<file path="src/rtl/rs232_rx.sv">
// rs232_rx: 8N1 UART receiver with a valid/read byte handshake.
// The rx line is synchronised and edge-detected. The start bit is checked at mid-bit.
// Each data bit and the stop bit are then sampled one bit period apart.
// A low stop bit raises a one-cycle frame_err pulse. The receiver then waits for the
// line to return high before it looks for the next start edge.
module rs232_rx #(
    parameter int unsigned BAUD_DIV0 = 5208,
    parameter int unsigned BAUD_DIV1 = 2604,
    parameter int unsigned BAUD_DIV2 = 1302
) (
    input  logic       clk,
    input  logic       rst,
    input  logic [1:0] baud_setting,
    input  logic       rx,
    input  logic       rx_rd,
    output logic [7:0] rx_data,
    output logic       rx_valid,
    output logic       frame_err,
    output logic       overrun
);

    typedef enum logic [2:0] {
        S_IDLE      = 3'd0,
        S_START     = 3'd1,
        S_DATA      = 3'd2,
        S_STOP      = 3'd3,
        S_WAIT_IDLE = 3'd4
    } state_t;

    state_t      state_q, state_d;
    logic        rx_meta_q, rx_s_q, rx_prev_q;
    logic [15:0] div_q, div_d;
    logic [15:0] div_sel;
    logic [15:0] limit;
    logic [15:0] baud_cnt_q, baud_cnt_d;
    logic [3:0]  bit_cnt_q, bit_cnt_d;
    logic [7:0]  shift_q, shift_d;
    logic [7:0]  rx_data_q, rx_data_d;
    logic        rx_valid_q, rx_valid_d;
    logic        frame_err_q, frame_err_d;
    logic        overrun_q, overrun_d;
    logic        tick;

    // Bit period selected by baud_setting; settings 2 and 3 share the fastest rate.
    always_comb begin
        div_sel = 16'(BAUD_DIV2);
        case (baud_setting)
            2'b00:   div_sel = 16'(BAUD_DIV0);
            2'b01:   div_sel = 16'(BAUD_DIV1);
            default: div_sel = 16'(BAUD_DIV2);
        endcase
    end

    // The START state counts half a bit so that later samples land mid-bit.
    assign limit = (state_q == S_START) ? {1'b0, div_q[15:1]} : div_q;
    assign tick  = (baud_cnt_q == limit - 16'd1);

    // Next-state, datapath and handshake logic.
    // Handshake: rx_valid=1 means rx_data holds an unread byte. A cycle with rx_rd=1 and
    // rx_valid=1 consumes that byte, so rx_valid and overrun clear on the next edge.
    // A byte that loads in the same cycle takes priority and keeps rx_valid high.
    always_comb begin
        state_d     = state_q;
        div_d       = div_q;
        baud_cnt_d  = baud_cnt_q;
        bit_cnt_d   = bit_cnt_q;
        shift_d     = shift_q;
        rx_data_d   = rx_data_q;
        rx_valid_d  = rx_valid_q;
        frame_err_d = 1'b0;
        overrun_d   = overrun_q;

        if (rx_rd && rx_valid_q) begin
            rx_valid_d = 1'b0;
            overrun_d  = 1'b0;
        end

        case (state_q)
            S_IDLE: begin
                baud_cnt_d = 16'd0;
                bit_cnt_d  = 4'd0;
                if (rx_prev_q && !rx_s_q) begin
                    div_d   = div_sel;
                    state_d = S_START;
                end
            end
            S_START: begin
                baud_cnt_d = tick ? 16'd0 : baud_cnt_q + 16'd1;
                if (tick) begin
                    state_d = rx_s_q ? S_IDLE : S_DATA;
                end
            end
            S_DATA: begin
                baud_cnt_d = tick ? 16'd0 : baud_cnt_q + 16'd1;
                if (tick) begin
                    shift_d   = {rx_s_q, shift_q[7:1]};
                    bit_cnt_d = bit_cnt_q + 4'd1;
                    if (bit_cnt_q == 4'd7) begin
                        state_d = S_STOP;
                    end
                end
            end
            S_STOP: begin
                baud_cnt_d = tick ? 16'd0 : baud_cnt_q + 16'd1;
                if (tick) begin
                    if (rx_s_q) begin
                        rx_data_d  = shift_q;
                        rx_valid_d = 1'b1;
                        if (rx_valid_q && !rx_rd) begin
                            overrun_d = 1'b1;
                        end
                        state_d = S_IDLE;
                    end else begin
                        frame_err_d = 1'b1;
                        state_d     = S_WAIT_IDLE;
                    end
                end
            end
            S_WAIT_IDLE: begin
                baud_cnt_d = 16'd0;
                if (rx_s_q) begin
                    state_d = S_IDLE;
                end
            end
            default: state_d = S_IDLE;
        endcase
    end

    // State and datapath registers. The synchroniser and history flops reset low so
    // that a line held low through reset never looks like a falling edge.
    always_ff @(posedge clk) begin
        if (rst) begin
            state_q     <= S_IDLE;
            rx_meta_q   <= 1'b0;
            rx_s_q      <= 1'b0;
            rx_prev_q   <= 1'b0;
            div_q       <= 16'(BAUD_DIV0);
            baud_cnt_q  <= 16'd0;
            bit_cnt_q   <= 4'd0;
            shift_q     <= 8'd0;
            rx_data_q   <= 8'd0;
            rx_valid_q  <= 1'b0;
            frame_err_q <= 1'b0;
            overrun_q   <= 1'b0;
        end else begin
            state_q     <= state_d;
            rx_meta_q   <= rx;
            rx_s_q      <= rx_meta_q;
            rx_prev_q   <= rx_s_q;
            div_q       <= div_d;
            baud_cnt_q  <= baud_cnt_d;
            bit_cnt_q   <= bit_cnt_d;
            shift_q     <= shift_d;
            rx_data_q   <= rx_data_d;
            rx_valid_q  <= rx_valid_d;
            frame_err_q <= frame_err_d;
            overrun_q   <= overrun_d;
        end
    end

    assign rx_data   = rx_data_q;
    assign rx_valid  = rx_valid_q;
    assign frame_err = frame_err_q;
    assign overrun   = overrun_q;

endmodule
</file>
<file path="config.mk">
export PLATFORM = ihp-sg13g2
export DESIGN_NAME = rs232_rx
export DESIGN_NICKNAME = d
export VERILOG_FILES = /design/src/rtl/rs232_rx.sv
export SDC_FILE = /design/constraint.sdc
export NUM_CORES = 1
export LEC_CHECK = 0
export BUFFER_PORTS_ARGS = -buffer_cell sg13g2_buf_2
export CORE_ASPECT_RATIO = 0.7
export CORE_MARGIN = 25
export CORE_UTILIZATION = 61
export CTS_CLUSTER_DIAMETER = 40
export DETAILED_ROUTE_END_ITERATION = 10
export GPL_ROUTABILITY_DRIVEN = 0
export PLACE_DENSITY_LB_ADDON = 0.2
export SLEW_MARGIN = 40
export SYNTH_ARGS = -nofsm -noshare
export SYNTH_HDL_FRONTEND = slang
export SYNTH_SLANG_ARGS = --single-unit
</file>
<file path="constraint.sdc">
create_clock -name clk -period 2.2 [get_ports clk]
set_clock_uncertainty 0.05 [all_clocks]
set_input_delay 0.11 -clock clk [delete_from_list [all_inputs] [get_ports clk]]
set_output_delay 0.11 -clock clk [all_outputs]
set_load 0.005 [all_outputs]
</file>
==> results of run 1 <==
layout make-up:
| type | instances | area [um^2] |
|---|---|---|
| Multi-Input combinational cell | 282 | 2952 |
| Clock inverter | 5 | 27.22 |
| Inverter | 11 | 59.88 |
| Timing Repair Buffer | 50 | 415.5 |
| Sequential cell | 51 | 2498 |
| Fill cell | 465 | 2691 |
| Clock buffer | 9 | 130.6 |
| Tie cell | 51 | 370.1 |
per-stage QoR:
stage	power, mW	TNS (ns)	setup slack (ns)
finish	1.683	0	0.1016
global route	1.733	-0.03605	-0.01413
CTS	1.692	0	0.007319
detailed placement	1.333	0	0.05121
global placement	1.332	0	0.08205
floorplan	1.319	0	0.3997
worst reg2reg max path, stage by stage, from the launching register on:
cell,delay [ns]
dfrbpq_1,0.25
nor4_2,0.30
and2_2,0.21
nand3_1,0.09
o21ai_1,0.06
buf_2,0.12
nand4_1,0.13
nor4_2,0.24
nand4_1,0.23
buf_2,0.16
mux2_1,0.14
synthesized netlist by cell type (10+ instances only):
| master | n | share of area (%) |
|---|---|---|
| a21oi_1 | 22 | 3.5 |
| buf_1 | 15 | 1.9 |
| dfrbpq_1 | 51 | 44 |
| inv_1 | 11 | 1.0 |
| mux2_1 | 16 | 5.1 |
| nand2_1 | 25 | 3.2 |
| nand2b_1 | 17 | 2.7 |
| nand3_1 | 20 | 3.2 |
| nand4_1 | 12 | 2.3 |
| nor2_1 | 33 | 4.2 |
| nor2b_1 | 30 | 4.7 |
| o21ai_1 | 21 | 3.3 |
| xnor2_1 | 10 | 2.5 |
| xor2_1 | 12 | 3.0 |
state kept, by name (all words and copies together), names as in the netlist, 3 cells and up:
name,count
rx_data,8
div_q,6
shift_q,8
baud_cnt_q,16
bit_cnt_q,4
state_q,3
cell usage in the layout, fill, tap and decap left out, drive strengths merged:
cell and count:
nand3 20, nor2 34, dlygate4sd3 1, a22oi 6, a221oi 1, tiehi 51, xnor2 10, a21o 6
or4 1, nand3b 2, a21oi 22, nand4 12, or2 5, inv 16, or3 4, and2 4
nor4 12, o21ai 21, nand2 25, and3 6, mux2 20, nand2b 17, nor3 9, and4 2
nor2b 31, buf 58, dfrbpq 51, xor2 12
power groups by stage:
stage	combinational (mW)	sequential (mW)	clock (mW)
2_1_floorplan	0.0514	1.27	0
3_3_place_gp	0.0624	1.27	0
3_5_place_dp	0.0634	1.27	0
4_1_cts	0.0648	1.25	0.376
5_1_grt	0.0765	1.25	0.407
6_report	0.0681	1.25	0.364
metal layers:
metal   wire (um)  track usage, %
Metal3       4993           11.45
Metal2       4883           15.11
Metal4        392               0
Metal5         15               0
cells by family after synthesis:
logic type	synth area share (%)
AOI/OAI and AO/OA	9.550
xor gates and xnor gates	5.568
buffers and inverters	4.967
DFF	43.56
muxes	6.454
other	0.1265
and+or+nand+nor	29.77
how the worst min path moves through the flow:
stage / from / end / slack, ns / depth (start not counted)
floorplan: rx / rx_meta_q / 0.15 / 1
global placement: rx_meta_q / rx_s_q / 0.20 / 1
detailed placement: rx_meta_q / rx_s_q / 0.21 / 1
CTS: rst / rx_valid / 0.002 / 2
global route: rst / rx_valid / 0.005 / 2
finish: rst / rx_valid / 0.01 / 2
timing repair:
action / CTS / global route
hold endpoints to repair: 1 / 0
endpoints found under the setup margin: 0 / 26
hold buffers: 1 / 0
setup buffers: 0 / 4
gates resized for setup: 0 / 8
==> reports/qor.txt, run 1 <==
status: finished, final reports clean
die area: 0.02175 mm^2
crit-path max FO: 7
top_reg_cell synth: dfrbpq_1
Syn Inst Count: 368
Design Area, Final: 0.006454 mm^2
Final min period: 2.098 ns
Inserted Diodes: 0
Hold WS: 0.01414 ns
TAP cells: 0
Crit Path Category: reg -> reg
final std cells w/o fill: 459
Slew headroom: 87.47%
I/O Buffers: 16
worst slew pin tran: 0.3143 ns
Seq pwr share: 74.3%
reg-to-reg startpoint: div_q[3]
dpl cells: 440
vias in the first global route: 2,799
TritonCTS clock tree: built
clock sinks: 51
reg2reg path depth: 10
Placed Area: 0.006229 mm^2
Initial Util: 62.72%
Sw Ratio: 15.18%
R2R Setup Slk: 0.10 ns
peak supply drop: 0.003623 V
pwr/cell area: 260.8 mW/mm^2
DRT Pass-1 Iters: 4
CP Launch Type: register
share of cells above drive strength 1: 9.586%
DR WL/cell: 22.41 um
cell row count: 21
GRT Residual Overflow: 0
largest net degree at the start of global routing: 9
Leak: 190.3 nW
Setup violations, final: 0
Post-Route Utilization: 70.58%
Slew Limit Fails: 0
CP startpoint: div_q[3]
worst reg2reg endpoint: rx_data[4]
final hold viol count: 0
Warnings, synthesis: 1
Net Sw Power: 0.2555 mW
I/O pin total: 17
Worst-Skew Late Latency: 0.24 ns
Netlist cell types: 35
DRT iter0 DRCs: 199
drt drc: 0
CP cell instances: nor4_2 > and2_2 > nand3_1 > o21ai_1 > buf_2 > nand4_1 > nor4_2 > nand4_1 > buf_2 > mux2_1
Die Wd: 165.9 um
max cap viols: 0
CTS root buf: buf_4
H-tree lvl count: 3
max-fanout violation count: 0
Max Freq: 0.4766 GHz
internal cell power: 1.428 mW
WP data arrival: 2.17 ns
WP data required: 2.27 ns
Tcrit/Tclk final: 95.38%
worst hold path class: in -> reg
post-synthesis area per instance: 15.59 um^2
register area share after synthesis: 43.56%
detailed-route via count: 2,749
Setup crit end: rx_data[4]
CP endpoint kind: register
Clk pwr share: 21.6%
clk buf depth: 2
Routed Antenna Nets: 0
Total Routing Usage GR: 6.542%
Slowest cell on crit path: nor4_2
chip height: 131.1 um
Clk pin slew, worst setup/hold paths: 0.05 ns
Crit. path cell count: 10
Mapped Area: 0.005735 mm^2
# nets final: 462
Top delay family on crit path: simple AND/OR/NAND/NOR gates
WL final: 10.29 mm
drt via density: 5.989
core box area: 0.009145 mm^2
CTS Buf Count: 9
Buf+Inv Stages, Crit Path: 2
Synth-to-Final Area Change: 12.53%
initial antenna violation count: 0
worst stage delay on the critical path: 0.30 ns
first-pass GRT wire length: 17.04 mm
Comb pwr share: 4.0%
Seq cells post-synth: 51
Post-DP HPWL: 8.079 mm
Power figures use the tool's default switching activity.
==> inputs of run 2 (changes only) <==
--- a/config.mk
+++ b/config.mk
@@ -8,7 +8,8 @@
 export BUFFER_PORTS_ARGS = -buffer_cell sg13g2_buf_2
 export CORE_ASPECT_RATIO = 0.7
 export CORE_MARGIN = 25
-export CORE_UTILIZATION = 61
+export CORE_UTILIZATION = 63
+export CTS_BUF_LIST = sg13g2_buf_8
 export CTS_CLUSTER_DIAMETER = 40
 export DETAILED_ROUTE_END_ITERATION = 10
 export GPL_ROUTABILITY_DRIVEN = 0
==> run 2 against run 1 <==
Against the previous run:
- wire length hardly changed
- sequential share of layout area is 0.32 points lower
- sequential power hardly changed
- register-to-register slack better by 0.02 ns
- hold slack better by 0.025 ns
- first-iteration DRC count is 39% lower
- count of clock-buffer cells in the layout stayed put
- total power is 11% higher
- setup slack better by 0.020 ns
- fmax is 0.96% higher
- design area is 0.84% higher
- critical path type unchanged
- critical endpoint is now shift_q[3]
==> reports/qor.txt, run 2 (synthesis gave the netlist of run 1 again) <==
Tcrit/Tclk final: 94.47%
I/O pin total: 17
share of cells above drive strength 1: 9.868%
TritonCTS clock tree: built
drt drc: 0
most frequent CP cell: nor4_2
peak supply drop: 0.004188 V
Die Wd: 164.0 um
chip height: 129.8 um
WP data arrival: 2.08 ns
Crit Path Category: reg -> reg
Setup violations, final: 0
largest net degree at the start of global routing: 9
GRT Residual Overflow: 0
final hold viol count: 0
Hold-fix buffers, CTS: 0
Leak: 157.5 nW
worst slew pin tran: 0.3587 ns
Max Freq: 0.4812 GHz
Routed Antenna Nets: 0
clk buf depth: 2
total chip power: 1.863 mW
Inserted Diodes: 0
TAP cells: 0
internal cell power: 1.583 mW
clock sinks: 51
Synth-to-Final Area Change: 13.48%
# nets final: 459
RSZ-0062 raised after global routing: false
reg-to-reg startpoint: div_q[2]
WP data required: 2.20 ns
Worst-Skew Late Latency: 0.17 ns
Post-DP HPWL: 7.797 mm
worst reg2reg endpoint: shift_q[3]
hold depth: 2
drt via density: 6.002
core box area: 0.008564 mm^2
cell row count: 20
Total Routing Usage GR: 6.673%
CTS Buf Count: 9
DR WL/cell: 22.56 um
min-delay src: rx
Clk pin slew, worst setup/hold paths: 0.03 ns
Sw Ratio: 15.00%
Final min period: 2.078 ns
Total Neg Setup Slack: 0 ns
CTS root buf: buf_8
reg2reg path depth: 8
I/O Buffers: 16
DRT Pass-1 Iters: 4
max cap viols: 0
pwr/cell area: 286.2 mW/mm^2
worst hold path class: in -> reg
Net Sw Power: 0.2795 mW
Largest Register: baud_cnt_q
die area: 0.02130 mm^2
DRT iter0 DRCs: 122
worst stage delay on the critical path: 0.35 ns
H-tree lvl count: 3
CP endpoint kind: register
Slew Limit Fails: 0
first-pass GRT wire length: 16.60 mm
status: finished, final reports clean
most frequent cells in the layout: dfrbpq_1, tiehi, nor2_1, nor2b_1
Comb pwr share: 3.7%
vias in the first global route: 2,761
CP Launch Type: register
Slew headroom: 85.69%
initial antenna violation count: 0
crit-path max FO: 8
R2R Setup Slk: 0.12 ns
Initial Util: 66.97%
Clk pwr share: 28.8%
WL final: 10.29 mm
Hold Path End: rx_meta_q
max reg flops: 16
detailed-route via count: 2,737
max-fanout violation count: 0
CP cell instances: nor4_2 > a22oi_1 > a21oi_1 > xor2_1 > nand4_1 > nor4_2 > and3_2 > mux2_1
Seq pwr share: 67.5%
Slowest cell on crit path: nor4_2
==> run 2: worst max-delay path: cells and delay by family, from the launching register on <==
family	cells	cell delay [ns]
xor gates and xnor gates	1	0.18
DFF	1	0.21
AOI/OAI and AO/OA	2	0.26
and+or+nand+nor	4	1.05
muxes	1	0.20
==> run 2: area by class of cell <==
type | instances | area (um^2)
sequential | 51 | 2498
inverter | 11 | 59.88
clock inverter | 5 | 27.22
fill | 391 | 2056
tie | 51 | 370.1
multi-input combinational | 282 | 2954
timing repair buffer | 47 | 386.5
clock buffer | 9 | 212.3
==> run 2: per-layer routing <==
metal	vias to the layer above	share of wire (%)	global-route usage (%)	wire length, um
Metal4	0	2.6	0	263
Metal3	58	47	11.64	4794
Metal2	1248	51	15.36	5231
Metal5	-	0	0	0
Metal1	1431	-	-	-
==> run 2: worst max path at each step <==
stage	from	endpoint	slack (ns)
floorplan	div_q[2]	baud_cnt_q[9]	0.40
detailed placement	state_q[2]	shift_q[3]	0.11
finish	div_q[2]	shift_q[3]	0.12
CTS	div_q[8]	shift_q[3]	0.08
global route	div_q[2]	frame_err	0.01
global placement	state_q[2]	frame_err	0.17
==> run 2: power by group through the flow <==
stage                     Clock, mW  Combinational, mW  Sequential (mW)
after detailed placement          0             0.0635             1.27
final                         0.537             0.0682             1.26
after global routing          0.585             0.0756             1.26
after floorplan                   0             0.0514             1.27
after CTS                     0.549             0.0644             1.26
after global placement            0             0.0625             1.27
==> run 2: repair_timing <==
action,in CTS,in global routing
gates resized for setup,0,7
setup buffers,0,1
setup endpoints to repair,0,19
==> run 2: per-stage QoR <==
stage               cells  hold slack (ns)  worst slack (ns)  util [%]  cell area [um^2]
finish                456          0.03902            0.1217     76.00              6508
global route          456          0.03116           0.01309     76.00              6508
CTS                   455          0.02963           0.08163     75.68              6481
detailed placement    441           0.2067            0.1114     72.88              6242
global placement      441           0.1989            0.1669     72.88              6242
floorplan             418           0.1501            0.3997         -              6098
==> inputs of run 3 (changes only) <==
--- a/config.mk
+++ b/config.mk
@@ -8,12 +8,13 @@
 export BUFFER_PORTS_ARGS = -buffer_cell sg13g2_buf_2
 export CORE_ASPECT_RATIO = 0.7
 export CORE_MARGIN = 25
-export CORE_UTILIZATION = 63
+export CORE_UTILIZATION = 50
 export CTS_BUF_LIST = sg13g2_buf_8
 export CTS_CLUSTER_DIAMETER = 40
 export DETAILED_ROUTE_END_ITERATION = 10
 export GPL_ROUTABILITY_DRIVEN = 0
 export PLACE_DENSITY_LB_ADDON = 0.2
+export SETUP_SLACK_MARGIN = 0.5
 export SLEW_MARGIN = 40
 export SYNTH_ARGS = -nofsm -noshare
 export SYNTH_HDL_FRONTEND = slang
==> run 3 against run 2 <==
Against the previous run:
- sequential cell count did not move
- utilization fell by 14 points
- cell count rose by 4.4%
- non-clock buffer count rose by 20
- fmax rose by 9.7%
- design area rose by 5.6%
- first-iteration DRC count fell by 1.6%
- critical path depth rose by 4
- sequential power barely moved
==> reports/qor.txt, run 3 (synthesis gave the netlist of run 1 again) <==
status: finished, final reports clean
DR WL/cell: 22.30 um
Crit Path Category: reg -> reg
final std cells w/o fill: 476
Leak: 292.5 nW
vias in the first global route: 2,831
GRT Residual Overflow: 0
Setup violations, final: 0
core box area: 0.01106 mm^2
max-fanout violation count: 0
Synth-to-Final Area Change: 19.84%
Hold WS: 0.03497 ns
CP endpoint kind: register
detailed-route via count: 2,785
RSZ-0062 raised after global routing: true
WP data arrival: 1.89 ns
Total Neg Setup Slack: 0 ns
H-tree lvl count: 3
cell row count: 23
most frequent cells in the layout: tiehi, dfrbpq_1, buf_1, nor2b_1, nor2_1
Clk pin slew, worst setup/hold paths: 0.03 ns
TritonCTS clock tree: built
Placed Area: 0.006256 mm^2
first-pass GRT wire length: 16.98 mm
Tcrit/Tclk final: 86.14%
final hold viol count: 0
worst hold path class: in -> reg
share of cells above drive strength 1: 15.76%
drt drc: 0
chip height: 139.6 um
crit-path max FO: 8
Worst-Skew Late Latency: 0.18 ns
Buf+Inv Stages, Crit Path: 4
Max Freq: 0.5277 GHz
I/O Buffers: 16
pwr/cell area: 274.5 mW/mm^2
Seq pwr share: 66.7%
# nets final: 479
Slew headroom: 87.20%
die area: 0.02485 mm^2
CP cell instances: nand2b_2 > buf_2 > buf_2 > nor4_2 > nor4_2 > xor2_1 > nand4_1 > nor4_2 > nand4_1 > buf_4 > buf_1 > a21oi_2
Initial Util: 51.86%
Seq. cell area: 0.002509 mm^2
worst slew pin tran: 0.3208 ns
WL final: 10.61 mm
Die Wd: 178.0 um
Slew Limit Fails: 0
fill count: 599
clk buf depth: 2
worst stage delay on the critical path: 0.20 ns
Comb pwr share: 4.2%
Design Area, Final: 0.006873 mm^2
peak supply drop: 0.004482 V
Post-DP HPWL: 7.727 mm
Final min period: 1.895 ns
WP data required: 2.20 ns
Slowest cell on crit path: nor4_2
Total Routing Usage GR: 5.894%
Net Sw Power: 0.2937 mW
max cap viols: 0
most common cell after layout, fill and taps aside: tiehi
CP Launch Type: register
TAP cells: 0
most frequent CP cell: nor4_2
Routed Antenna Nets: 0
total chip power: 1.886 mW
Hold-fix buffers, CTS: 0
CTS root buf: buf_8
Clk pwr share: 29.1%
Top delay family on crit path: simple AND/OR/NAND/NOR gates
I/O pin total: 17
Inserted Diodes: 0
largest net degree at the start of global routing: 9
drt via density: 5.851
dpl cells: 441
Largest Register: baud_cnt_q
max reg flops: 16
multi-input logic area: 0.003025 mm^2
DRT iter0 DRCs: 120
initial antenna violation count: 0
clock sinks: 51
Sw Ratio: 15.57%
DRT Pass-1 Iters: 4
internal cell power: 1.592 mW
CTS Buf Count: 9
run 3: worst paths after layout:
| kind | start | to | cells past startpoint | slack (ns) |
|---|---|---|---|---|
| setup / recovery | state_q[2] | rx_valid | 12 | 0.30 |
| hold / removal | rx | rx_meta_q | 2 | 0.03 |
| setup reg to reg | state_q[2] | rx_valid | 12 | 0.30 |
| hold reg to reg | rx_meta_q | rx_s_q | 1 | 0.21 |
run 3: power by group through the flow:
stage / Clock (mW) / Combinational, mW / Sequential, mW
floorplan: 0 / 0.0526 / 1.27
global placement: 0 / 0.0644 / 1.27
detailed placement: 0 / 0.0649 / 1.27
CTS: 0.565 / 0.0729 / 1.26
global route: 0.605 / 0.0878 / 1.26
finish: 0.549 / 0.0799 / 1.26
run 3: final cells by class:
cell class | count | share of cell area (%)
multi-input combinational | 282 | 44.01
sequential | 51 | 36.51
timing repair buffer | 67 | 9.741
tie | 51 | 5.385
clock buffer | 9 | 3.089
inverter | 11 | 0.8712
clock inverter | 5 | 0.3960
run 3: metal layers:
metal / wire length (um) / vias to the layer above / GRT usage (%)
Metal5: 0 / - / 0
Metal4: 355 / 0 / 0.01814
Metal3: 5129 / 61 / 10.41
Metal2: 5128 / 1252 / 13.44
Metal1: - / 1472 / -
run 3: timing repair:
item,4_1_cts,5_1_grt
pin swaps,19,17
endpoints found under the setup margin,39,39
resized for setup,30,13
setup buffers,18,3
run 3: through the flow:
stage	util [%]	setup slack, ns
6_report	62.15	0.3050
5_1_grt	62.15	0.1880
4_1_cts	61.25	0.3736
3_5_place_dp	56.57	0.1366
3_3_place_gp	56.57	0.1517
2_1_floorplan	-	0.4362
